This run uses the ASAP7 PDK with modified .lib files. The gates' delay, capacitance and power values were changed, so the results differ from those of the original ASAP7. The other PDK files (.lef, .gds, wire RC) are unchanged.

--- src/rtl/tdc_hit_reader.sv ---
// Clock-domain readout for the carry-chain TDC. Captures the held thermometer
// snapshot on each synchronised stop edge, decodes it and buffers timestamps.
module tdc_hit_reader #(
  parameter int COARSE_W = 24,
  parameter int FIFO_AW  = 4
) (
  input  logic                clk,
  input  logic                rst_n,
  input  logic                en,
  input  logic                stop_in,
  input  logic [31:0]         tdc_word,
  output logic                out_valid,
  input  logic                out_ready,
  output logic [COARSE_W-1:0] out_coarse,
  output logic [5:0]          out_fine,
  output logic                out_bubble,
  output logic [FIFO_AW:0]    fifo_level,
  output logic [7:0]          overflow_cnt,
  input  logic                clear_ovf
);

  localparam int DEPTH   = 1 << FIFO_AW;
  localparam int ENTRY_W = COARSE_W + 7;
  localparam logic [FIFO_AW:0] FULL_LEVEL = {1'b1, {FIFO_AW{1'b0}}};

  logic s0, s1, sd;
  logic capture;

  logic [COARSE_W-1:0] coarse;

  logic                cap_valid;
  logic [31:0]         cap_word;
  logic [COARSE_W-1:0] cap_coarse;

  logic [5:0]          fine_next;
  logic [32:0]         thermo_mask;
  logic                bubble_next;

  logic                dec_valid;
  logic [COARSE_W-1:0] dec_coarse;
  logic [5:0]          dec_fine;
  logic                dec_bubble;

  logic [ENTRY_W-1:0]  mem [DEPTH];
  logic [FIFO_AW-1:0]  wr_ptr, rd_ptr;
  logic [FIFO_AW:0]    count;
  logic [ENTRY_W-1:0]  head;
  logic                full, pop, push_ok, drop;

  function automatic logic [5:0] popcount32(input logic [31:0] w);
    logic [5:0] n;
    n = '0;
    for (int i = 0; i < 32; i++) n = n + 6'(w[i]);
    return n;
  endfunction

  // sd keeps following s1 regardless of en, so a late enable never fakes an edge
  always_ff @(posedge clk or negedge rst_n) begin
    if (!rst_n) begin
      s0 <= 1'b0;
      s1 <= 1'b0;
      sd <= 1'b0;
    end else begin
      s0 <= stop_in;
      s1 <= s0;
      sd <= s1;
    end
  end

  assign capture = s1 & ~sd & en;

  always_ff @(posedge clk or negedge rst_n) begin
    if (!rst_n) coarse <= '0;
    else        coarse <= coarse + COARSE_W'(1);
  end

  always_ff @(posedge clk or negedge rst_n) begin
    if (!rst_n) begin
      cap_valid  <= 1'b0;
      cap_word   <= '0;
      cap_coarse <= '0;
    end else begin
      cap_valid <= capture;
      if (capture) begin
        cap_word   <= tdc_word;
        cap_coarse <= coarse;
      end
    end
  end

  // A clean code is exactly the low 'fine' bits set; anything else is a bubble
  always_comb begin
    fine_next   = popcount32(cap_word);
    thermo_mask = (33'd1 << fine_next) - 33'd1;
    bubble_next = ({1'b0, cap_word} != thermo_mask);
  end

  always_ff @(posedge clk or negedge rst_n) begin
    if (!rst_n) begin
      dec_valid  <= 1'b0;
      dec_coarse <= '0;
      dec_fine   <= '0;
      dec_bubble <= 1'b0;
    end else begin
      dec_valid <= cap_valid;
      if (cap_valid) begin
        dec_coarse <= cap_coarse;
        dec_fine   <= fine_next;
        dec_bubble <= bubble_next;
      end
    end
  end

  assign out_valid = (count != '0);
  assign full      = (count == FULL_LEVEL);
  assign pop       = out_valid & out_ready;
  assign push_ok   = dec_valid & (~full | pop);
  assign drop      = dec_valid & full & ~pop;

  always_ff @(posedge clk) begin
    if (push_ok) mem[wr_ptr] <= {dec_coarse, dec_fine, dec_bubble};
  end

  always_ff @(posedge clk or negedge rst_n) begin
    if (!rst_n) begin
      wr_ptr <= '0;
      rd_ptr <= '0;
      count  <= '0;
    end else begin
      if (push_ok) wr_ptr <= wr_ptr + FIFO_AW'(1);
      if (pop)     rd_ptr <= rd_ptr + FIFO_AW'(1);
      if (push_ok && !pop)      count <= count + (FIFO_AW+1)'(1);
      else if (pop && !push_ok) count <= count - (FIFO_AW+1)'(1);
    end
  end

  // Clear beats a simultaneous drop
  always_ff @(posedge clk or negedge rst_n) begin
    if (!rst_n)                              overflow_cnt <= '0;
    else if (clear_ovf)                      overflow_cnt <= '0;
    else if (drop && overflow_cnt != 8'hFF)  overflow_cnt <= overflow_cnt + 8'd1;
  end

  // Head fields are forced to zero when empty so reset shows clean outputs
  assign head       = mem[rd_ptr];
  assign out_coarse = out_valid ? head[ENTRY_W-1 -: COARSE_W] : '0;
  assign out_fine   = out_valid ? head[6:1] : '0;
  assign out_bubble = out_valid ? head[0] : 1'b0;
  assign fifo_level = count;

endmodule

--- config.mk ---
export PLATFORM = asap7
export DESIGN_NAME = tdc_hit_reader
export DESIGN_NICKNAME = d
export VERILOG_FILES = /design/src/rtl/tdc_hit_reader.sv
export SDC_FILE = /design/constraint.sdc
export NUM_CORES = 1
export LEC_CHECK = 0
export ABC_CLOCK_PERIOD_IN_PS = 1716
export BC_NLDM_LIB_FILES = /design/modified/asap7sc7p5t_AO_RVT_FF_nldm_211120.lib /design/modified/asap7sc7p5t_INVBUF_RVT_FF_nldm_220122.lib /design/modified/asap7sc7p5t_OA_RVT_FF_nldm_211120.lib /design/modified/asap7sc7p5t_SIMPLE_RVT_FF_nldm_211120.lib /design/modified/asap7sc7p5t_SEQ_RVT_FF_nldm_220123.lib
export BUFFER_PORTS_ARGS = -buffer_cell BUFx2_ASAP7_75t_R
export CORE_ASPECT_RATIO = 1.4
export CORE_MARGIN = 1.5
export CORE_UTILIZATION = 50
export CORNER = BC
export DETAILED_ROUTE_END_ITERATION = 12
export PLACE_DENSITY = 0.66
export SLEW_MARGIN = 20
export SYNTH_ARGS = -nofsm -noshare
export SYNTH_HDL_FRONTEND = slang
export SYNTH_SLANG_ARGS = --single-unit
--- constraint.sdc ---
# times in ps, capacitances in fF
create_clock -name clk -period 1716 [get_ports clk]
set_clock_uncertainty 5 [all_clocks]
set_input_delay 343.2 -clock clk [delete_from_list [all_inputs] [get_ports clk]]
set_output_delay 343.2 -clock clk [all_outputs]
set_load 1 [all_outputs]
--- asap7_excerpts/config.mk ---
# Some lines of asap7/config.mk
# The design's config.mk overrides what is set with ?=.
export DONT_USE_CELLS          = *x1p*_ASAP7* *xp*_ASAP7*
export DONT_USE_CELLS          += SDF* ICG*
export PLACE_DENSITY ?= 0.60
export MIN_ROUTING_LAYER       ?= M2
export MIN_CLK_ROUTING_LAYER   ?= M4
export MAX_ROUTING_LAYER       ?= M7
--- asap7_excerpts/tech.lef ---
# Some lines of asap7/lef/asap7_tech_1x_201209.lef
LAYER M1
  TYPE ROUTING ;
  DIRECTION VERTICAL ;
  PITCH 0.036 ;
  WIDTH 0.018 ;
END M1
LAYER M2
  TYPE ROUTING ;
  DIRECTION HORIZONTAL ;
  WIDTH 0.018 ;
  PITCH 0.045 0.036 ;
END M2
LAYER M3
  TYPE ROUTING ;
  DIRECTION VERTICAL ;
  PITCH 0.036 ;
  WIDTH 0.018 ;
END M3
LAYER M4
  TYPE ROUTING ;
  DIRECTION HORIZONTAL ;
  PITCH 0.048 ;
  WIDTH 0.024 ;
END M4
LAYER M5
  TYPE ROUTING ;
  DIRECTION VERTICAL ;
  PITCH 0.048 ;
  WIDTH 0.024 ;
END M5
LAYER M6
  TYPE ROUTING ;
  DIRECTION HORIZONTAL ;
  PITCH 0.064 ;
  WIDTH 0.032 ;
END M6
LAYER M7
  TYPE ROUTING ;
  DIRECTION VERTICAL ;
  PITCH 0.064 ;
  WIDTH 0.032 ;
  TYPE ROUTING ;
  DIRECTION VERTICAL ;
END M7
# Some lines of asap7/lef/asap7sc7p5t_28_R_1x_220121a.lef
SITE asap7sc7p5t
  CLASS CORE ;
  SIZE 0.054 BY 0.270 ;
END asap7sc7p5t
--- asap7_excerpts/setRC.tcl ---
# Some lines of asap7/setRC.tcl
# kohm/um and fF/um, for estimates until the routed wires are extracted.
set_layer_rc -layer M2 -resistance 4.62311E-02 -capacitance 1.84542E-01
set_layer_rc -layer M3 -resistance 3.63251E-02 -capacitance 1.53955E-01
set_layer_rc -layer M4 -resistance 2.03083E-02 -capacitance 1.89434E-01
set_layer_rc -layer M5 -resistance 1.93005E-02 -capacitance 1.71593E-01
set_layer_rc -layer M6 -resistance 1.18619E-02 -capacitance 1.76146E-01
set_layer_rc -layer M7 -resistance 1.25311E-02 -capacitance 1.47030E-01
set_wire_rc -signal -resistance 3.23151E-02 -capacitance 1.73323E-01
set_wire_rc -clock -resistance 5.13971E-02 -capacitance 1.44549E-01
--- asap7_excerpts/modified/cells.lib ---
/* modified .lib: these are not the original PDK's values */
/* Excerpt of the modified library that the flow read. Cells: for some kinds of gate, the type with
   the most instances after synthesis (run 1). Some cells of the worst setup path after layout (run
   1) are included. Some of that path's arcs have their delay table, with only the index points near
   the path's slews and loads. Where several tables fit an arc's edges, the slowest sets its delay;
   tables that set no delay on this path are left out. The other tables are samples, cut to their
   first index points. All files have the units and conditions of the first. Everything else is left
   out. */
/* /design/modified/asap7sc7p5t_AO_RVT_FF_nldm_211120.lib (modified) */
library (asap7sc7p5t_AO_RVT_FF_nldm_211120) {
  delay_model : table_lookup;
  capacitive_load_unit (1,ff);
  leakage_power_unit : "1pW";
  time_unit : "1ps";
  voltage_unit : "1V";
  nom_voltage : 0.77;
  lu_table_template (delay_template_7x7_x1) {
    variable_1 : input_net_transition;
    variable_2 : total_output_net_capacitance;
  }
  power_lut_template (power_template_7x7_x1) {
    variable_1 : input_transition_time;
    variable_2 : total_output_net_capacitance;
  }
  cell (AO21x1_ASAP7_75t_R) {
    area : 0.08748;
    pin (Y) {
      direction : output;
      function : "(A1 * A2) + (B)";
      timing () {
        related_pin : "B";
        timing_sense : positive_unate;
        timing_type : combinational;
        when : "(!A1 * A2)";
        cell_fall (delay_template_7x7_x1) {
          index_1 ("5, 10");
          index_2 ("0.72, 1.44, 2.88");
          values ( \
            "9.74084, 11.1598, 13.6248", \
            "10.4655, 11.8855, 14.3433" \
          );
        }
      }
    }
    pin (A1) {
      direction : input;
      capacitance : 0.657208;
    }
    pin (A2) {
      direction : input;
      capacitance : 0.672223;
    }
    pin (B) {
      direction : input;
      capacitance : 0.672531;
    }
  }
  cell (AOI21x1_ASAP7_75t_R) {
    area : 0.11664;
    leakage_power () {
      value : 58.9786;
    }
    pin (Y) {
      direction : output;
      function : "(!A1 * !B) + (!A2 * !B)";
      internal_power () {
        related_pin : "B";
        when : "(!A1 * !A2)";
        rise_power (power_template_7x7_x1) {
          index_1 ("5, 10");
          index_2 ("0.36, 0.72");
          values ( \
            "0.253344, 0.257074", \
            "0.249081, 0.25115" \
          );
        }
      }
    }
    pin (A1) {
      direction : input;
      capacitance : 1.31418;
    }
    pin (A2) {
      direction : input;
      capacitance : 1.15516;
    }
    pin (B) {
      direction : input;
      capacitance : 1.31612;
    }
  }
}
/* /design/modified/asap7sc7p5t_INVBUF_RVT_FF_nldm_220122.lib (modified) */
library (asap7sc7p5t_INVBUF_RVT_FF_nldm_211120) {
  lu_table_template (delay_template_7x7_x1) {
    variable_1 : input_net_transition;
    variable_2 : total_output_net_capacitance;
  }
  cell (BUFx2_ASAP7_75t_R) {
    area : 0.0729;
    leakage_power () {
      value : 43.4893;
    }
    pin (Y) {
      direction : output;
      function : "A";
    }
    pin (A) {
      direction : input;
      capacitance : 0.444322;
    }
  }
  cell (BUFx6f_ASAP7_75t_R) {
    area : 0.1458;
    pin (Y) {
      direction : output;
      function : "A";
      timing () {
        related_pin : "A";
        timing_sense : positive_unate;
        timing_type : combinational;
        cell_fall (delay_template_7x7_x1) {
          index_1 ("80, 160");
          index_2 ("92.16, 184.32");
          values ( \
            "54.3661, 84.845", \
            "62.1717, 92.6528" \
          );
        }
      }
    }
    pin (A) {
      direction : input;
      capacitance : 1.02653;
    }
  }
  cell (INVx1_ASAP7_75t_R) {
    area : 0.04374;
    leakage_power () {
      value : 16.6343;
    }
    pin (Y) {
      direction : output;
      function : "!A";
      timing () {
        related_pin : "A";
        timing_sense : negative_unate;
        timing_type : combinational;
        cell_rise (delay_template_7x7_x1) {
          index_1 ("5, 10, 20");
          index_2 ("0.72, 1.44");
          values ( \
            "4.53029, 6.25288", \
            "5.8195, 7.71972", \
            "7.64398, 10.168" \
          );
        }
      }
    }
    pin (A) {
      direction : input;
      capacitance : 0.683716;
    }
  }
}
/* /design/modified/asap7sc7p5t_OA_RVT_FF_nldm_211120.lib (modified) */
library (asap7sc7p5t_OA_RVT_FF_nldm_211120) {
  lu_table_template (delay_template_7x7_x1) {
    variable_1 : input_net_transition;
    variable_2 : total_output_net_capacitance;
  }
  cell (OA211x2_ASAP7_75t_R) {
    area : 0.11664;
    leakage_power () {
      value : 49.4415;
    }
    pin (Y) {
      direction : output;
      function : "(A1 * B * C) + (A2 * B * C)";
    }
    pin (A1) {
      direction : input;
      capacitance : 0.481638;
    }
    pin (A2) {
      direction : input;
      capacitance : 0.507673;
    }
    pin (B) {
      direction : input;
      capacitance : 0.388945;
    }
    pin (C) {
      direction : input;
      capacitance : 0.398062;
    }
  }
  cell (OA21x2_ASAP7_75t_R) {
    area : 0.10206;
    pin (Y) {
      direction : output;
      function : "(A1 * B) + (A2 * B)";
      timing () {
        related_pin : "A2";
        timing_sense : positive_unate;
        timing_type : combinational;
        cell_rise (delay_template_7x7_x1) {
          index_1 ("5, 10");
          index_2 ("1.44, 2.88");
          values ( \
            "16.8879, 19.7066", \
            "18.4178, 21.2361" \
          );
        }
      }
    }
    pin (A1) {
      direction : input;
      capacitance : 0.550338;
    }
    pin (A2) {
      direction : input;
      capacitance : 0.577156;
    }
    pin (B) {
      direction : input;
      capacitance : 0.566326;
    }
  }
}
/* /design/modified/asap7sc7p5t_SIMPLE_RVT_FF_nldm_211120.lib (modified) */
library (asap7sc7p5t_SIMPLE_RVT_FF_nldm_250407) {
  lu_table_template (delay_template_7x7) {
    variable_1 : input_net_transition;
    variable_2 : total_output_net_capacitance;
  }
  power_lut_template (power_template_7x7) {
    variable_1 : input_transition_time;
    variable_2 : total_output_net_capacitance;
  }
  cell (AND2x2_ASAP7_75t_R) {
    area : 0.08748;
    pin (Y) {
      direction : output;
      function : "(A * B)";
      timing () {
        related_pin : "A";
        timing_sense : positive_unate;
        timing_type : combinational;
        cell_fall (delay_template_7x7) {
          index_1 ("40, 80, 160");
          index_2 ("1.44, 2.88");
          values ( \
            "19.062, 20.8533", \
            "24.7304, 26.6712", \
            "32.9104, 35.07" \
          );
        }
      }
    }
    pin (A) {
      direction : input;
      capacitance : 0.565527;
    }
    pin (B) {
      direction : input;
      capacitance : 0.577011;
    }
  }
  cell (AND3x1_ASAP7_75t_R) {
    area : 0.08748;
    cell_leakage_power : 50.941;
    leakage_power () {
      value : 50.941;
    }
    pin (Y) {
      direction : output;
      function : "(A * B * C)";
      internal_power () {
        related_pin : "C";
        rise_power (power_template_7x7) {
          index_1 ("5, 10, 20");
          index_2 ("0.72, 1.44");
          values ( \
            "0.293321, 0.301287", \
            "0.284672, 0.292552", \
            "0.276647, 0.281802" \
          );
        }
      }
    }
    pin (A) {
      direction : input;
      capacitance : 0.653322;
    }
    pin (B) {
      direction : input;
      capacitance : 0.612447;
    }
    pin (C) {
      direction : input;
      capacitance : 0.645417;
    }
  }
  cell (FAx1_ASAP7_75t_R) {
    area : 0.20412;
    cell_leakage_power : 109.073;
    leakage_power () {
      value : 109.073;
    }
    pin (CON) {
      direction : output;
      function : "(!A * !B) + (!A * !CI) + (!B * !CI)";
      timing () {
        related_pin : "A";
        timing_sense : negative_unate;
        timing_type : combinational;
        cell_rise (delay_template_7x7) {
          index_1 ("5, 10");
          index_2 ("0.72, 1.44");
          values ( \
            "13.9056, 17.6477", \
            "15.2464, 19.0011" \
          );
        }
      }
    }
    pin (SN) {
      direction : output;
      function : "(A * B * !CI) + (A * !B * CI) + (!A * B * CI) + (!A * !B * !CI)";
    }
    pin (A) {
      direction : input;
      capacitance : 1.79809;
    }
    pin (B) {
      direction : input;
      capacitance : 1.97294;
    }
    pin (CI) {
      direction : input;
      capacitance : 1.45314;
    }
  }
  cell (NAND2x1_ASAP7_75t_R) {
    area : 0.08748;
    cell_leakage_power : 40.8928;
    leakage_power () {
      value : 40.8928;
    }
    pin (Y) {
      direction : output;
      function : "(!A) + (!B)";
      timing () {
        related_pin : "A";
        timing_sense : negative_unate;
        timing_type : combinational;
        cell_rise (delay_template_7x7) {
          index_1 ("5, 10, 20");
          index_2 ("0.72, 1.44, 2.88");
          values ( \
            "7.98759, 10.0499, 14.0588", \
            "9.6758, 11.7504, 15.7866", \
            "12.6631, 15.1316, 19.3269" \
          );
        }
      }
    }
    pin (A) {
      direction : input;
      capacitance : 0.895553;
    }
    pin (B) {
      direction : input;
      capacitance : 0.896856;
    }
  }
  cell (NOR2x1_ASAP7_75t_R) {
    area : 0.08748;
    cell_leakage_power : 21.5603;
    leakage_power () {
      value : 21.5603;
    }
    pin (Y) {
      direction : output;
      function : "(!A * !B)";
      timing () {
        related_pin : "A";
        timing_sense : negative_unate;
        timing_type : combinational;
        cell_rise (delay_template_7x7) {
          index_1 ("5, 10");
          index_2 ("0.72, 1.44, 2.88");
          values ( \
            "7.13901, 9.12662, 13.0141", \
            "8.42133, 10.4724, 14.3794" \
          );
        }
      }
    }
    pin (A) {
      direction : input;
      capacitance : 1.03497;
    }
    pin (B) {
      direction : input;
      capacitance : 1.04898;
    }
  }
  cell (OR2x2_ASAP7_75t_R) {
    area : 0.08748;
    pin (Y) {
      direction : output;
      function : "(A) + (B)";
      timing () {
        related_pin : "B";
        timing_sense : positive_unate;
        timing_type : combinational;
        cell_fall (delay_template_7x7) {
          index_1 ("5, 10, 20");
          index_2 ("1.44, 2.88");
          values ( \
            "13.4668, 15.498", \
            "14.704, 16.7389", \
            "17.2183, 19.2417" \
          );
        }
      }
    }
    pin (A) {
      direction : input;
      capacitance : 0.510966;
    }
    pin (B) {
      direction : input;
      capacitance : 0.509117;
    }
  }
  cell (OR3x1_ASAP7_75t_R) {
    area : 0.08748;
    cell_leakage_power : 35.6753;
    leakage_power () {
      value : 35.6753;
    }
    pin (Y) {
      direction : output;
      function : "(A) + (B) + (C)";
    }
    pin (A) {
      direction : input;
      capacitance : 0.581789;
    }
    pin (B) {
      direction : input;
      capacitance : 0.545736;
    }
    pin (C) {
      direction : input;
      capacitance : 0.575179;
    }
  }
  cell (TIEHIx1_ASAP7_75t_R) {
    area : 0.04374;
    cell_leakage_power : 0.735119;
    leakage_power () {
      value : 0.735119;
    }
    pin (H) {
      direction : output;
      function : "1";
    }
  }
  cell (XNOR2x2_ASAP7_75t_R) {
    area : 0.16038;
    cell_leakage_power : 95.7063;
    leakage_power () {
      value : 95.7063;
    }
    pin (Y) {
      direction : output;
      function : "(A * B) + (!A * !B)";
      timing () {
        related_pin : "A";
        timing_sense : non_unate;
        timing_type : combinational;
        cell_rise (delay_template_7x7) {
          index_1 ("5, 10, 20");
          index_2 ("1.44, 2.88");
          values ( \
            "16.3809, 18.1721", \
            "17.2937, 19.0892", \
            "18.8912, 20.6844" \
          );
        }
      }
    }
    pin (A) {
      direction : input;
      capacitance : 1.09306;
    }
    pin (B) {
      direction : input;
      capacitance : 1.02448;
    }
  }
}
/* /design/modified/asap7sc7p5t_SEQ_RVT_FF_nldm_220123.lib (modified) */
library (asap7sc7p5t_SEQ_RVT_FF_nldm_220123) {
  lu_table_template (delay_template_7x7) {
    variable_1 : input_net_transition;
    variable_2 : total_output_net_capacitance;
  }
  power_lut_template (passive_power_template_7x1) {
    variable_1 : input_transition_time;
  }
  cell (DFFASRHQNx1_ASAP7_75t_R) {
    area : 0.37908;
    pin (QN) {
      direction : output;
      function : "IQN";
      timing () {
        related_pin : "CLK";
        timing_sense : non_unate;
        timing_type : rising_edge;
        cell_fall (delay_template_7x7) {
          index_1 ("5, 10");
          index_2 ("0.72, 1.44");
          values ( \
            "37.2528, 41.2495", \
            "38.8157, 42.8175" \
          );
        }
      }
    }
    pin (CLK) {
      direction : input;
      capacitance : 0.4629;
    }
    pin (D) {
      direction : input;
      capacitance : 0.573555;
    }
    pin (RESETN) {
      direction : input;
      capacitance : 0.738676;
    }
    pin (SETN) {
      direction : input;
      capacitance : 1.0713;
    }
    ff (IQN,IQNN) {
      clear : "!SETN";
      clocked_on : "CLK";
      next_state : "!D";
      preset : "!RESETN";
    }
  }
  cell (DFFHQNx1_ASAP7_75t_R) {
    area : 0.2916;
    leakage_power () {
      value : 90.4188;
    }
    pin (QN) {
      direction : output;
      function : "IQN";
    }
    pin (CLK) {
      direction : input;
      capacitance : 0.480249;
      internal_power () {
        when : "(!D * !QN)";
        fall_power (passive_power_template_7x1) {
          index_1 ("5, 10");
          values ( \
            "0.569352, 0.564756" \
          );
        }
      }
    }
    pin (D) {
      direction : input;
      capacitance : 0.571642;
    }
    ff (IQN,IQNN) {
      clocked_on : "CLK";
      next_state : "!D";
    }
  }
}
(results with the modified .lib)
# ---- Word level (Yosys, flattened, before mapping)
# Memories as Yosys holds them, arrays and structs flattened.
# Index checks and enable logic that the tools add are counted.
dict set report totals {
  mem_bits_rw 496
  wordCells 85
  memories 1
  reg_bits 137
}
# name words width rd rd_clocked_by_memory_dff write_ports line_no
set mem_list {}
lappend mem_list {mem 16 31 1 0 1 44} ;# logic [ENTRY_W-1:0] mem [DEPTH];
dict set report classes {
  bitwise 10
  n_reduce_logical 8
  shift 1
  add_sub_neg 38
  eq_ne 3
  mux 9
}
# cell count
set op_table {}
lappend op_table {{6-bit by 1-bit adder with 6-bit output} 26}
lappend op_table {{32-bit by 33-bit != test with 1-bit output} 1}
lappend op_table {{1-bit by 6-bit left shift with 33-bit output, first input constant} 1}
lappend op_table {{33-bit by 1-bit subtractor with 33-bit output, second input constant} 1}
lappend op_table {{24-bit by 1-bit adder with 24-bit output, second input constant} 1}
lappend op_table {{24-bit two-way mux} 1}
lappend op_table {{8-bit two-way mux} 2}
lappend op_table {{5-bit two-way mux} 2}
lappend op_table {{4-bit by 1-bit adder with 4-bit output, second input constant} 2}
lappend op_table {{8-bit by 1-bit adder with 8-bit output, second input constant} 1}
lappend op_table {{8-bit != test, second input constant} 1}
lappend op_table {{5-bit by 1-bit adder with 6-bit output} 1}
lappend op_table {{1-bit AND} 6}
lappend op_table {{6-bit two-way mux} 1}
lappend op_table {{4-bit by 1-bit adder with 5-bit output} 1}
lappend op_table {{5-bit by 1-bit adder with 5-bit output, second input constant} 1}
lappend op_table {{5-bit equality test, second input constant} 1}
lappend op_table {{5-bit nonzero test} 1}
lappend op_table {{5-bit by 1-bit subtractor with 5-bit output, second input constant} 1}
lappend op_table {{3-bit by 1-bit adder with 4-bit output} 1}
lappend op_table {{2-bit nonzero test} 2}
lappend op_table {{2-bit by 1-bit adder with 3-bit output} 1}
lappend op_table {{1-bit logical AND} 3}
lappend op_table {{1-bit two-way mux} 3}
lappend op_table {{4 further kinds} 7}

# ---- Logic depth before layout (Yosys ltp)
# Gate-level depths: netlist (run 1).
dict set report logic_depth {
  word_depth 34
  depth_mapped 25
}

# ---- Worst setup path after synthesis (run 1)
# OpenSTA, ideal clock, no wires.
dict set report synth_timing {
  path_type {flip-flop to flip-flop}
  start {register cap_word[1]}
  end {register dec_bubble}
  t_arrival_ps 623.5
  stages_incl_launch_ff 25
  path_slack_ps 1082.0
  path_cell_list {DFFASRHQNx1 INVx1 FAx1 FAx1 INVx1 FAx1 INVx1 FAx1 INVx1 FAx1 INVx1 FAx1 AND2x2 FAx1 BUFx2 MAJx2 OR2x2 NAND2x1 OR2x2 OR5x1 OA211x2 OR4x1 OR4x1 OR5x1 OA21x2}
}
dict set report synth_via {
  elab_chain_cells 34
}
# item line_no
set synth_rtl {}
lappend synth_rtl {{from (decl)} 32} ;# logic [31:0] cap_word;
lappend synth_rtl {{from (signal assigned)} 85} ;# cap_word <= tdc_word;
lappend synth_rtl {{1-bit by 1-bit adder with 2-bit output} 53} ;# for (int i = 0; i < 32; i++) n = n + 6'(w[i]);
lappend synth_rtl {{2-bit by 1-bit adder with 3-bit output} 53}
lappend synth_rtl {{3-bit by 1-bit adder with 4-bit output} 53}
lappend synth_rtl {{4-bit by 1-bit adder with 5-bit output} 53}
lappend synth_rtl {{5-bit by 1-bit adder with 6-bit output} 53}
lappend synth_rtl {{6-bit by 1-bit adder with 6-bit output (26 in series)} 53}
lappend synth_rtl {{1-bit by 6-bit left shift with 33-bit output} 94} ;# thermo_mask = (33'd1 << fine_next) - 33'd1;
lappend synth_rtl {{33-bit by 1-bit subtractor with 33-bit output} 94}
lappend synth_rtl {{32-bit by 33-bit != test with 1-bit output (*)} 95} ;# bubble_next = ({1'b0, cap_word} != thermo_mask);
lappend synth_rtl {{to (signal assigned)} 109} ;# dec_bubble <= bubble_next;
lappend synth_rtl {{to (decl)} 42} ;# logic dec_bubble;
# Every way passes the cells marked *; elsewhere a longest branch is shown, timed or not.
# A chain may end at the register's enable or synchronous reset.

# ---- Worst setup path after layout (run 1)
dict set report layout_timing {
  start {register rd_ptr[0]}
  end {output port out_coarse[7]}
}
dict set report layout_via {
  elab_chain_cells 2
}
# item line_no
set layout_rtl {}
lappend layout_rtl {{from (decl)} 45} ;# logic [FIFO_AW-1:0] wr_ptr, rd_ptr;
lappend layout_rtl {{from (signal assigned)} 131} ;# if (pop) rd_ptr <= rd_ptr + FIFO_AW'(1);
lappend layout_rtl {{memory read 16 x 31 bit} --}
lappend layout_rtl {{24-bit two-way mux} 146} ;# assign out_coarse = out_valid ? head[ENTRY_W-1 -: COARSE_W] : '0;
lappend layout_rtl {{to (decl)} 14} ;# output logic [COARSE_W-1:0] out_coarse,
# No other way between the ends.

# ---- Use of the excerpt's cells after synthesis (run 1)
# cell_type count area_um2
set synth_cell_usage {}
lappend synth_cell_usage {AOI21x1 519 60.536}
lappend synth_cell_usage {DFFHQNx1 496 144.634}
lappend synth_cell_usage {AND3x1 492 43.040}
lappend synth_cell_usage {BUFx2 354 25.807}
lappend synth_cell_usage {AND2x2 251 21.957}
lappend synth_cell_usage {AO21x1 218 19.071}
lappend synth_cell_usage {INVx1 201 8.792}
lappend synth_cell_usage {NAND2x1 150 13.122}
lappend synth_cell_usage {OA211x2 149 17.379}
lappend synth_cell_usage {OA21x2 148 15.105}
lappend synth_cell_usage {DFFASRHQNx1 137 51.934}
lappend synth_cell_usage {OR3x1 83 7.261}
lappend synth_cell_usage {OR2x2 45 3.937}
lappend synth_cell_usage {FAx1 26 5.307}
lappend synth_cell_usage {XNOR2x2 25 4.010}
lappend synth_cell_usage {NOR2x1 21 1.837}
lappend synth_cell_usage {TIEHIx1 1 0.044}
lappend synth_cell_usage {{other types (26)} 160 21.185}
lappend synth_cell_usage {total 3476 464.956}

# ---- Cell delays on the worst setup path of the routed design (run 1)
# With extracted wires. A load is pins plus wire; the timer also models wire resistance, so a delay can differ from the table's value at that load.
dict set report layout_launch {
  path_type {flip-flop to output port}
  launch_clk_at_ps 57.1
}
# cell_type arc edges wire_delay_in_ps input_slew_ps fanout load_fF cell_delay_ps t_out_ps
set layout_arcs {}
lappend layout_arcs {DFFASRHQNx1 {CLK -> QN} {rise -> fall} 0.0 9.9 1 0.57 37.9 95.1}
lappend layout_arcs {BUFx3 {A -> Y} {fall -> fall} 0.0 13.3 68 56.83 37.1 132.2}
lappend layout_arcs {BUFx6f {A -> Y} {fall -> fall} 13.4 101.6 131 110.58 31.3 176.9}
lappend layout_arcs {BUFx3 {A -> Y} {fall -> fall} 45.1 172.0 79 62.16 66.3 288.3}
lappend layout_arcs {AND2x2 {A -> Y} {fall -> fall} 13.8 108.3 1 0.92 26.9 329.0}
lappend layout_arcs {AO21x1 {B -> Y} {fall -> fall} 0.1 7.0 1 0.54 9.7 338.7}
lappend layout_arcs {OR2x2 {B -> Y} {fall -> fall} 0.0 5.9 1 0.61 12.5 351.2}
lappend layout_arcs {OA211x2 {B -> Y} {fall -> fall} 0.1 7.6 1 0.87 28.0 379.3}
lappend layout_arcs {OR3x1 {C -> Y} {fall -> fall} 0.1 15.6 1 1.58 20.3 399.7}
lappend layout_arcs {INVx1 {A -> Y} {fall -> rise} 0.3 11.9 1 0.92 6.7 406.7}
lappend layout_arcs {OA21x2 {A2 -> Y} {rise -> rise} 0.1 7.9 1 0.51 16.0 422.8}
lappend layout_arcs {BUFx2 {A -> Y} {rise -> rise} 0.0 8.6 1 1.17 11.3 434.2}
dict set report layout_path_end {
  t_arrival_ps 434.3
  required_ps 1367.8
  path_slack_ps 933.5
}

(results with the modified .lib)
==> impl_metrics.env, run 1 <==
export IMPL_grt_setup_unrepaired="false"
export IMPL_hp_start="s0"
export IMPL_syn_area_per_cell_um2=0.1338
export IMPL_fp_row_count=133
export IMPL_max_freq_mhz=1278
export IMPL_antenna_cells=0
export IMPL_start_kind="flop"
export IMPL_root_buffer="BUFx8"
export IMPL_vias_per_cell=8.364
export IMPL_yosys_warnings=1
export IMPL_ys_flop_type="DFFHQNx1"
export IMPL_fp_dieW_um=28.77
export IMPL_place_area_um2=464.8
export IMPL_ctsHoldBuffers=0
export IMPL_crit_path_max_incr_delay_ps=66
export IMPL_grt_use_total=0.1121
export IMPL_dr_pass1_iters=4
export IMPL_routed_wl_um=10810
export IMPL_fin_area_um2=480.0
export IMPL_stdcell_count=3771
export IMPL_setup_viol=0
export IMPL_syn_to_final_growth_pct=3.230
export IMPL_critPathLaunch="rd_ptr[0]"
export IMPL_fin_nets=3474
export IMPL_maxSlewHeadroom=-0.02843
export IMPL_hold_violations=0
export IMPL_final_fill_count=4654
export IMPL_grt_max_degree=132
export IMPL_cts_path_max_buffers=3
export IMPL_dp_cells=3703
export IMPL_clock_latency_ps=59
export IMPL_hpwl_um=6283
export IMPL_postRouteAntennaNets=0
export IMPL_synth_cells=3476
export IMPL_worstMarginPinSlew_ps=329.1
export IMPL_clkSinkCount=633
export IMPL_drt_initial_drc_count=669
export IMPL_netlist_top_cells_count="519 x AOI21x1, 496 x DFFHQNx1, 492 x AND3x1"
export IMPL_cts_made_buffers=38
export IMPL_fin_util=0.5189
export IMPL_initial_core_util=0.5027
export IMPL_pin_count=83
export IMPL_postCtsSetupRepairBufs=0
export IMPL_post_route_min_period_ps=782.5
export IMPL_core_area_um2=925.0
export IMPL_grt_pass1_wl_um=16250
export IMPL_wl_per_cell_um=2.867
export IMPL_async_flop_share=0.2164
export IMPL_cp_cell_sequence="BUFx3 -> BUFx6f -> BUFx3 -> AND2x2 -> AO21x1 -> OR2x2 -> OA211x2 -> OR3x1 -> INVx1 -> OA21x2 -> BUFx2"
export IMPL_dieArea_mm2=0.001124
export IMPL_num_vias=31540
export IMPL_tritoncts="built"
export IMPL_yosysSeqAreaShare=0.4228
export IMPL_crit_arrival_ps=434
export IMPL_status="finished, violations left"
export IMPL_r2r_start="cap_word[1]"
export IMPL_path_clk_slew_ps=10
export IMPL_setup_tns_ps=0
export IMPL_drive_above_1_share=0.2501
export IMPL_drv_slew=23
export IMPL_syn_area_um2=465.0
export IMPL_io_buffers=82
export IMPL_yosys_area_top_type="DFFHQNx1"
export IMPL_cp_max_fo=131
export IMPL_gp_congestion=0.5592
export IMPL_min_period_over_period=0.4560
export IMPL_violations="max-slew violations"
export IMPL_ys_seq_elements=633
export IMPL_grt_pass1_vias=28720
export IMPL_synth_cell_types=43
export IMPL_drc=0
export IMPL_crit_type="flop to primary output"
export IMPL_cp_common_cell="BUFx3"
export IMPL_hp_class="flop to flop"
export IMPL_htree_num_levels=2
export IMPL_end_kind="primary output"
export IMPL_max_cap_violations=0
export IMPL_die_height_um=39.08
export IMPL_yosysTopAreaCellShare=0.3111
export IMPL_post_cts_resized=0
export IMPL_cp_slowest_cell="BUFx3"
export IMPL_synth_area_top_cells="DFFHQNx1 31%, AOI21x1 13%, DFFASRHQNx1 11%, AND3x1 9.3%, BUFx2 5.6%"
export IMPL_synth_most_common_cell="AOI21x1"
export IMPL_overflow=0
export IMPL_required_ps=1368
==> critical path, delay by kind of cell, from the launching register on <==
family	cells	cell delay, ps
buffers and inverters	5	153
and+or+nand+nor	3	60
AOI/OAI and AO/OA	3	54
DFF	1	38
==> stage by stage <==
stage | worst slack (ps) | hold WS, ps
2_1_floorplan | 1082 | 25.47
3_3_place_gp | 994.7 | 26.32
3_5_place_dp | 986.1 | 26.85
4_1_cts | 950.3 | 26.91
5_1_grt | 938.6 | 28.38
6_report | 933.5 | 26.64
==> registers in the layout (all words and copies together) (netlist names) <==
signal and cells:
cap_coarse 24, s1 1, dec_valid 1, overflow_cnt 8, sd 1, cap_word 32
cap_valid 1, s0 1, dec_coarse 24, mem 496, coarse 24, dec_bubble 1
wr_ptr 4, rd_ptr 4, fifo_level 5, dec_fine 6
==> final cells by class <==
type                    count  area (um^2)  share of cell area
clock buffers              60        14.36             0.02992
clock inverters             8       0.8165            0.001701
inverters                 202        8.894             0.01853
multi-input cells        2285        234.4              0.4883
flip-flops and latches    633        196.6              0.4095
well taps                 333        9.710             0.02023
tie cells                 137        5.992             0.01248
repair buffers            113        9.273             0.01932
==> path summary, 6_finish.rpt <==
check / to / slack [ps] / cells past startpoint
worst min register to register: s1 / 27 / 1
worst min-delay path: s1 / 27 / 1
worst max register to register: dec_bubble / 980 / 22
worst max-delay path: out_coarse[7] / 934 / 11
min in group asynchronous: cap_word[25] / 291 / 1
max in group asynchronous: dec_coarse[9] / 1288 / 2
==> kinds of logic (layout without fill, tap and decap cells) <==
kind of cell | after synthesis | count (layout) | share of synthesized area
DFF | 633 | 633 | 0.4228
other | 1 | 137 | 0.00009407
xor gates and xnor gates | 49 | 49 | 0.01693
adders and majority gates | 28 | 28 | 0.01198
buffers and inverters | 557 | 383 | 0.07473
AOI/OAI and AO/OA | 1113 | 1113 | 0.2638
and+or+nand+nor | 1095 | 1095 | 0.2097
==> layout by cell type, fill, tap and decap left out, types with 36 or more instances in the layout <==
master,netlist,layout
AND2x2,251,251
AND3x1,492,488
AO21x1,218,218
AOI21x1,519,519
BUFx16f,0,36
BUFx2,354,91
DFFASRHQNx1,137,137
DFFHQNx1,496,496
INVx1,201,200
NAND2x1,150,140
OA211x2,149,149
OA21x2,148,148
OAI21x1,50,50
OR2x2,45,45
OR3x1,83,83
TIEHIx1,1,137
==> per-layer routing <==
metal | up-vias | global-route usage | part of all wire | wire, um
M7 | - | 0 | 0 | 0
M6 | 0 | 0 | 0 | 0
M5 | 0 | 0.01524 | 0.017 | 189
M4 | 181 | 0.01601 | 0.086 | 930
M3 | 1849 | 0.2573 | 0.54 | 5844
M2 | 17960 | 0.2494 | 0.36 | 3845
M1 | 11550 | - | - | -
Power of run 1 is not shown: default switching activity piles up to over one toggle a cycle in this logic, so the estimate is an artifact.
==> inputs of run 2 (changes only) <==
--- a/config.mk
+++ b/config.mk
@@ -5,7 +5,7 @@
 export SDC_FILE = /design/constraint.sdc
 export NUM_CORES = 1
 export LEC_CHECK = 0
-export ABC_CLOCK_PERIOD_IN_PS = 1716
+export ABC_CLOCK_PERIOD_IN_PS = 700
 export BC_NLDM_LIB_FILES = /design/modified/asap7sc7p5t_AO_RVT_FF_nldm_211120.lib /design/modified/asap7sc7p5t_INVBUF_RVT_FF_nldm_220122.lib /design/modified/asap7sc7p5t_OA_RVT_FF_nldm_211120.lib /design/modified/asap7sc7p5t_SIMPLE_RVT_FF_nldm_211120.lib /design/modified/asap7sc7p5t_SEQ_RVT_FF_nldm_220123.lib
 export BUFFER_PORTS_ARGS = -buffer_cell BUFx2_ASAP7_75t_R
 export CORE_ASPECT_RATIO = 1.4
@@ -13,7 +13,7 @@
 export CORE_UTILIZATION = 50
 export CORNER = BC
 export DETAILED_ROUTE_END_ITERATION = 12
-export PLACE_DENSITY = 0.66
+export PLACE_DENSITY = 0.69
 export SLEW_MARGIN = 20
 export SYNTH_ARGS = -nofsm -noshare
 export SYNTH_HDL_FRONTEND = slang
==> constraint.sdc (replaced) <==
# times in ps, capacitances in fF
create_clock -name clk -period 700 [get_ports clk]
set_clock_uncertainty 5 [all_clocks]
set_input_delay 140 -clock clk [delete_from_list [all_inputs] [get_ports clk]]
set_output_delay 140 -clock clk [all_outputs]
set_load 1 [all_outputs]
(results with the modified .lib)
==> run 2 against run 1 <==
  * The run now ends clean
  * Non-clock buffer count rose by 42
  * Die area unchanged
  * Worst hold slack worse by 0.15 ps
  * Routed wire length fell by 2.4%
  * Via count is 0.78% lower
  * Critical path type is now flop to flop
  * Critical endpoint is now dec_bubble
==> impl_metrics.env, run 2 (same netlist as run 1, synthesis figures left out) <==
export IMPL_fp_dieW_um=28.77
export IMPL_grt_setup_unrepaired="false"
export IMPL_num_vias=31300
export IMPL_wl_m4_um=848
export IMPL_largest_reg_flops=496
export IMPL_crit_arrival_ps=728
export IMPL_cts_made_buffers=39
export IMPL_min_period_over_period=0.9725
export IMPL_fin_util=0.5241
export IMPL_post_cts_resized=0
export IMPL_worstMarginPinSlew_ps=241.2
export IMPL_tritoncts="built"
export IMPL_status="completed"
export IMPL_wl_per_cell_um=2.765
export IMPL_grt_pass1_wl_um=15900
export IMPL_drc=0
export IMPL_hp_start="s0"
export IMPL_wl_m2_um=3829
export IMPL_max_freq_mhz=1469
export IMPL_r2r_cells=24
export IMPL_wl_m3_um=5730
export IMPL_pin_count=83
export IMPL_largestRegisters="mem (496), cap_word (32)"
export IMPL_ctsHoldBuffers=0
export IMPL_drive_above_1_share=0.2603
export IMPL_grt_use_total=0.1102
export IMPL_reg2reg_to="dec_bubble"
export IMPL_syn_to_final_growth_pct=4.255
export IMPL_dp_cells=3738
export IMPL_final_cell_mix="519 x AOI21x1, 496 x DFFHQNx1, 488 x AND3x1"
export IMPL_top_register="mem"
export IMPL_path_clk_slew_ps=12
export IMPL_start_kind="flop"
export IMPL_crit_type="flop to flop"
export IMPL_setup_viol=0
export IMPL_clkSinkCount=633
export IMPL_htree_num_levels=2
export IMPL_fin_nets=3517
export IMPL_dr_pass1_iters=4
export IMPL_drv_slew=0
export IMPL_grt_pass1_vias=27810
export IMPL_hold_path_depth=1
export IMPL_vias_per_cell=8.199
export IMPL_r2r_setup_slack_ps=19
export IMPL_die_height_um=39.08
export IMPL_drt_initial_drc_count=743
export IMPL_routed_wl_um=10550
export IMPL_max_cap_violations=0
export IMPL_hp_class="flop to flop"
export IMPL_io_buffers=82
export IMPL_clock_latency_ps=59
export IMPL_gp_congestion=0.5654
export IMPL_dieArea_mm2=0.001124
export IMPL_r2r_start="cap_word[7]"
export IMPL_hold_violations=0
export IMPL_cp_max_fo=9
export IMPL_maxSlewHeadroom=0.2462
export IMPL_core_area_um2=925.0
export IMPL_initial_core_util=0.5027
export IMPL_end_kind="flop"
export IMPL_postRouteAntennaNets=0
export IMPL_fp_row_count=133
export IMPL_hpwl_um=6338
export IMPL_required_ps=747
export IMPL_final_common_cell="AOI21x1"
export IMPL_hold_end="s1"
export IMPL_antenna_cells=0
export IMPL_root_buffer="BUFx8"
export IMPL_final_fill_count=4745
export IMPL_stdcell_count=3817
export IMPL_post_route_min_period_ps=680.7
export IMPL_grt_max_degree=117
export IMPL_overflow=0
export IMPL_cts_path_max_buffers=3
-- run 2: cell count changes in the layout (fill, tap and decap cells not counted), sizes merged --
cell | previous run | this run
BUF | 173 | 205
CKINVDC | 1 | 3
INV | 209 | 221
-- run 2: worst max-delay path, cell delays in order (launching register included) --
cell         delay [ps]
DFFASRHQNx1          54
FAx1                 58
INVx1                13
FAx1                 44
INVx1                13
FAx1                 38
INVx1                12
FAx1                 37
INVx1                14
FAx1                 40
INVx1                12
FAx1                 46
BUFx3                15
AND2x2               12
FAx1                 17
MAJx2                36
OR2x2                18
AO32x1               17
AO221x1              25
OR4x1                29
OA211x2              33
AO22x1               13
OR5x1                25
OR5x1                26
OA21x2               18
-- run 2: per-layer routing --
metal | share of wire | global-route usage
M5 | 0.014 | 0.01302
M7 | 0 | 0
M4 | 0.080 | 0.01598
M6 | 0 | 0
M2 | 0.36 | 0.2485
M3 | 0.54 | 0.2517
-- run 2: worst max-delay path by stage --
stage,endpoint,slack [ps],start
floorplan,dec_bubble,66,cap_word[1]
CTS,dec_bubble,12,cap_word[7]
detailed placement,dec_bubble,-1,cap_word[7]
global placement,dec_bubble,0.6,cap_word[1]
global route,dec_bubble,2,cap_word[7]
finish,dec_bubble,19,cap_word[7]
-- run 2: final cells by class --
class,instances,area [um^2],area share
clock buffers,50,13.52,0.02788
well taps,333,9.710,0.02003
clock inverters,22,2.391,0.004933
flip-flops and latches,633,196.6,0.4055
tie cells,137,5.992,0.01236
repair buffers,155,13.01,0.02683
inverters,202,8.894,0.01835
multi-input cells,2285,234.7,0.4841
-- run 2: metrics by stage --
step           TNS (ps)  area (um^2)  hold WS, ps  worst slack [ps]
6_report              0        484.7        26.49             19.26
5_1_grt               0        484.7        27.70             2.187
4_1_cts               0        484.3        26.70             12.50
3_5_place_dp     -1.278        468.2        26.61            -1.278
3_3_place_gp          0        468.2        26.01            0.6004
2_1_floorplan         0        470.9        25.47             66.04
-- run 2: repair_timing --
item,in CTS,in global routing
endpoints found under the hold margin,0,0
setup buffers,2,5
endpoints found under the setup margin,1,1
pin swaps,1,2
Power of run 2 is left out for the same reason.
==> inputs of run 3 (changes only) <==
--- a/config.mk
+++ b/config.mk
@@ -13,7 +13,7 @@
 export CORE_UTILIZATION = 50
 export CORNER = BC
 export DETAILED_ROUTE_END_ITERATION = 12
-export PLACE_DENSITY = 0.69
+export PLACE_DENSITY_LB_ADDON = 0.05
 export SLEW_MARGIN = 20
 export SYNTH_ARGS = -nofsm -noshare
 export SYNTH_HDL_FRONTEND = slang
(results with the modified .lib)
==> run 3 against run 2 <==
  * Via count rose by 1.3%
  * Cell count shrank 0.16%
  * Fmax up 0.64%
  * Sequential share of layout area up 0.11 points
==> impl_metrics.env, run 3 (same netlist as run 1, synthesis figures left out) <==
export IMPL_status="completed"
export IMPL_post_cts_resized=0
export IMPL_clock_latency_ps=58
export IMPL_multi_input_area_um2=234.5
export IMPL_hold_violations=0
export IMPL_fp_row_count=133
export IMPL_grt_pass1_vias=28900
export IMPL_hold_ws_ps=27.24
export IMPL_drc=0
export IMPL_cp_common_cell="FAx1"
export IMPL_fin_util=0.5226
export IMPL_pin_count=83
export IMPL_max_freq_mhz=1478
export IMPL_wl_m4_um=882
export IMPL_max_cap_violations=0
export IMPL_final_cell_mix="519 x AOI21x1, 496 x DFFHQNx1, 488 x AND3x1"
export IMPL_r2r_cells=22
export IMPL_grt_setup_unrepaired="false"
export IMPL_fin_nets=3516
export IMPL_vias_per_cell=8.316
export IMPL_cp_cell_sequence="FAx1 -> INVx1 -> FAx1 -> INVx2 -> FAx1 -> FAx1 -> INVx1 -> FAx1 -> INVx1 -> FAx1 -> INVx1 -> FAx1 -> MAJx2 -> OR2x2 -> AO32x1 -> AO221x1 -> OR4x1 -> OA211x2 -> AO22x1 -> OR5x1 -> OR5x1 -> OA21x2"
export IMPL_htree_num_levels=2
export IMPL_crit_type="flop to flop"
export IMPL_ctsHoldBuffers=0
export IMPL_start_kind="flop"
export IMPL_r2r_setup_slack_ps=24
export IMPL_cp_max_fo=8
export IMPL_antenna_cells=0
export IMPL_final_common_cell="AOI21x1"
export IMPL_cts_path_max_buffers=3
export IMPL_wl_m2_um=4188
export IMPL_crit_family="adder cells"
export IMPL_hpwl_um=6908
export IMPL_grt_max_degree=107
export IMPL_dpl_worst_slack_ps=-8.013
export IMPL_crit_path_max_incr_delay_ps=57
export IMPL_wl_m3_um=5912
export IMPL_drive_above_1_share=0.2599
export IMPL_crit_path_end="dec_bubble"
export IMPL_postRouteAntennaNets=0
export IMPL_tritoncts="built"
export IMPL_critPathLaunch="cap_word[7]"
export IMPL_drv_slew=0
export IMPL_dr_pass1_iters=4
export IMPL_cp_num_buf_inv=5
export IMPL_hp_class="flop to flop"
export IMPL_required_ps=747
export IMPL_top_register="mem"
export IMPL_end_kind="flop"
export IMPL_drt_initial_drc_count=636
export IMPL_r2r_start="cap_word[7]"
export IMPL_clkSinkCount=633
export IMPL_fp_dieW_um=28.77
export IMPL_dieArea_mm2=0.001124
export IMPL_path_clk_slew_ps=10
export IMPL_cp_slowest_cell="FAx1"
export IMPL_initial_core_util=0.5027
export IMPL_place_area_um2=468.1
export IMPL_final_fill_count=4716
export IMPL_grt_use_total=0.1168
export IMPL_setup_viol=0
export IMPL_largestRegisters="mem (496), cap_word (32)"
export IMPL_die_height_um=39.08
export IMPL_reg2reg_to="dec_bubble"
export IMPL_syn_to_final_growth_pct=3.973
export IMPL_cp_depth=22
export IMPL_overflow=0
export IMPL_crit_arrival_ps=723
export IMPL_maxSlewHeadroom=0.2796
export IMPL_io_buffers=82
export IMPL_routed_wl_um=11180
export IMPL_cts_made_buffers=38
export IMPL_grt_pass1_wl_um=16780
export IMPL_seq_area_um2=196.6
export IMPL_min_period_over_period=0.9663
export IMPL_wl_per_cell_um=2.934
export IMPL_post_route_min_period_ps=676.4
export IMPL_worstMarginPinSlew_ps=230.5
export IMPL_core_area_um2=925.0
export IMPL_fin_area_um2=483.4
export IMPL_gp_congestion=0.5796
export IMPL_root_buffer="BUFx8"
export IMPL_largest_reg_flops=496
export IMPL_finalWorstSetupSlack_ps=23.62
export IMPL_num_vias=31690
run 3: per-stage QoR:
step | setup TNS [ps] | std cells
2_1_floorplan | 0 | 3612
3_3_place_gp | 0 | 3738
3_5_place_dp | -8.013 | 3738
4_1_cts | 0 | 3808
5_1_grt | 0 | 3811
6_report | 0 | 3811
run 3: worst min-delay path by stage:
stage	startpoint	end	slack [ps]	depth (start not counted)
6_report	s0	s1	27	1
4_1_cts	mem[0][24]	mem[0][24]	28	1
5_1_grt	mem[14][24]	mem[14][24]	28	1
3_3_place_gp	s0	s1	26	1
2_1_floorplan	s0	s1	25	1
3_5_place_dp	s0	s1	28	1
run 3: worst register-to-register path, stage delays in order, from the launching register on:
cell and delay, ps:
DFFASRHQNx1 52, FAx1 55, INVx1 12, FAx1 30
INVx2 15, FAx1 53, FAx1 58, INVx1 13
FAx1 29, INVx1 12, FAx1 53, INVx1 21
FAx1 24, MAJx2 36, OR2x2 18, AO32x1 17
AO221x1 25, OR4x1 30, OA211x2 33, AO22x1 12
OR5x1 25, OR5x1 26, OA21x2 18
run 3: area by class of cell:
type | instances | area share
Sequential cell | 633 | 0.4066
Tap cell | 333 | 0.02009
Clock inverter | 16 | 0.002805
Timing Repair Buffer | 155 | 0.02702
Inverter | 202 | 0.01840
Clock buffer | 50 | 0.02754
Tie cell | 137 | 0.01240
Multi-Input combinational cell | 2285 | 0.4851
run 3: per-layer routing:
layer | vias to the layer above | part of all wire | GRT usage
M1 | 11640 | - | -
M2 | 18160 | 0.37 | 0.2678
M3 | 1734 | 0.53 | 0.2609
M4 | 163 | 0.079 | 0.01812
M5 | 4 | 0.017 | 0.01531
M6 | 0 | 0.00054 | 0
M7 | - | 0 | 0
run 3: repair_timing:
item / CTS / global route
setup buffers: 4 / 3
gates cloned: 0 / 0
pin swaps: 2 / 3
endpoints found under the setup margin: 1 / 1
Power of run 3 is left out for the same reason.
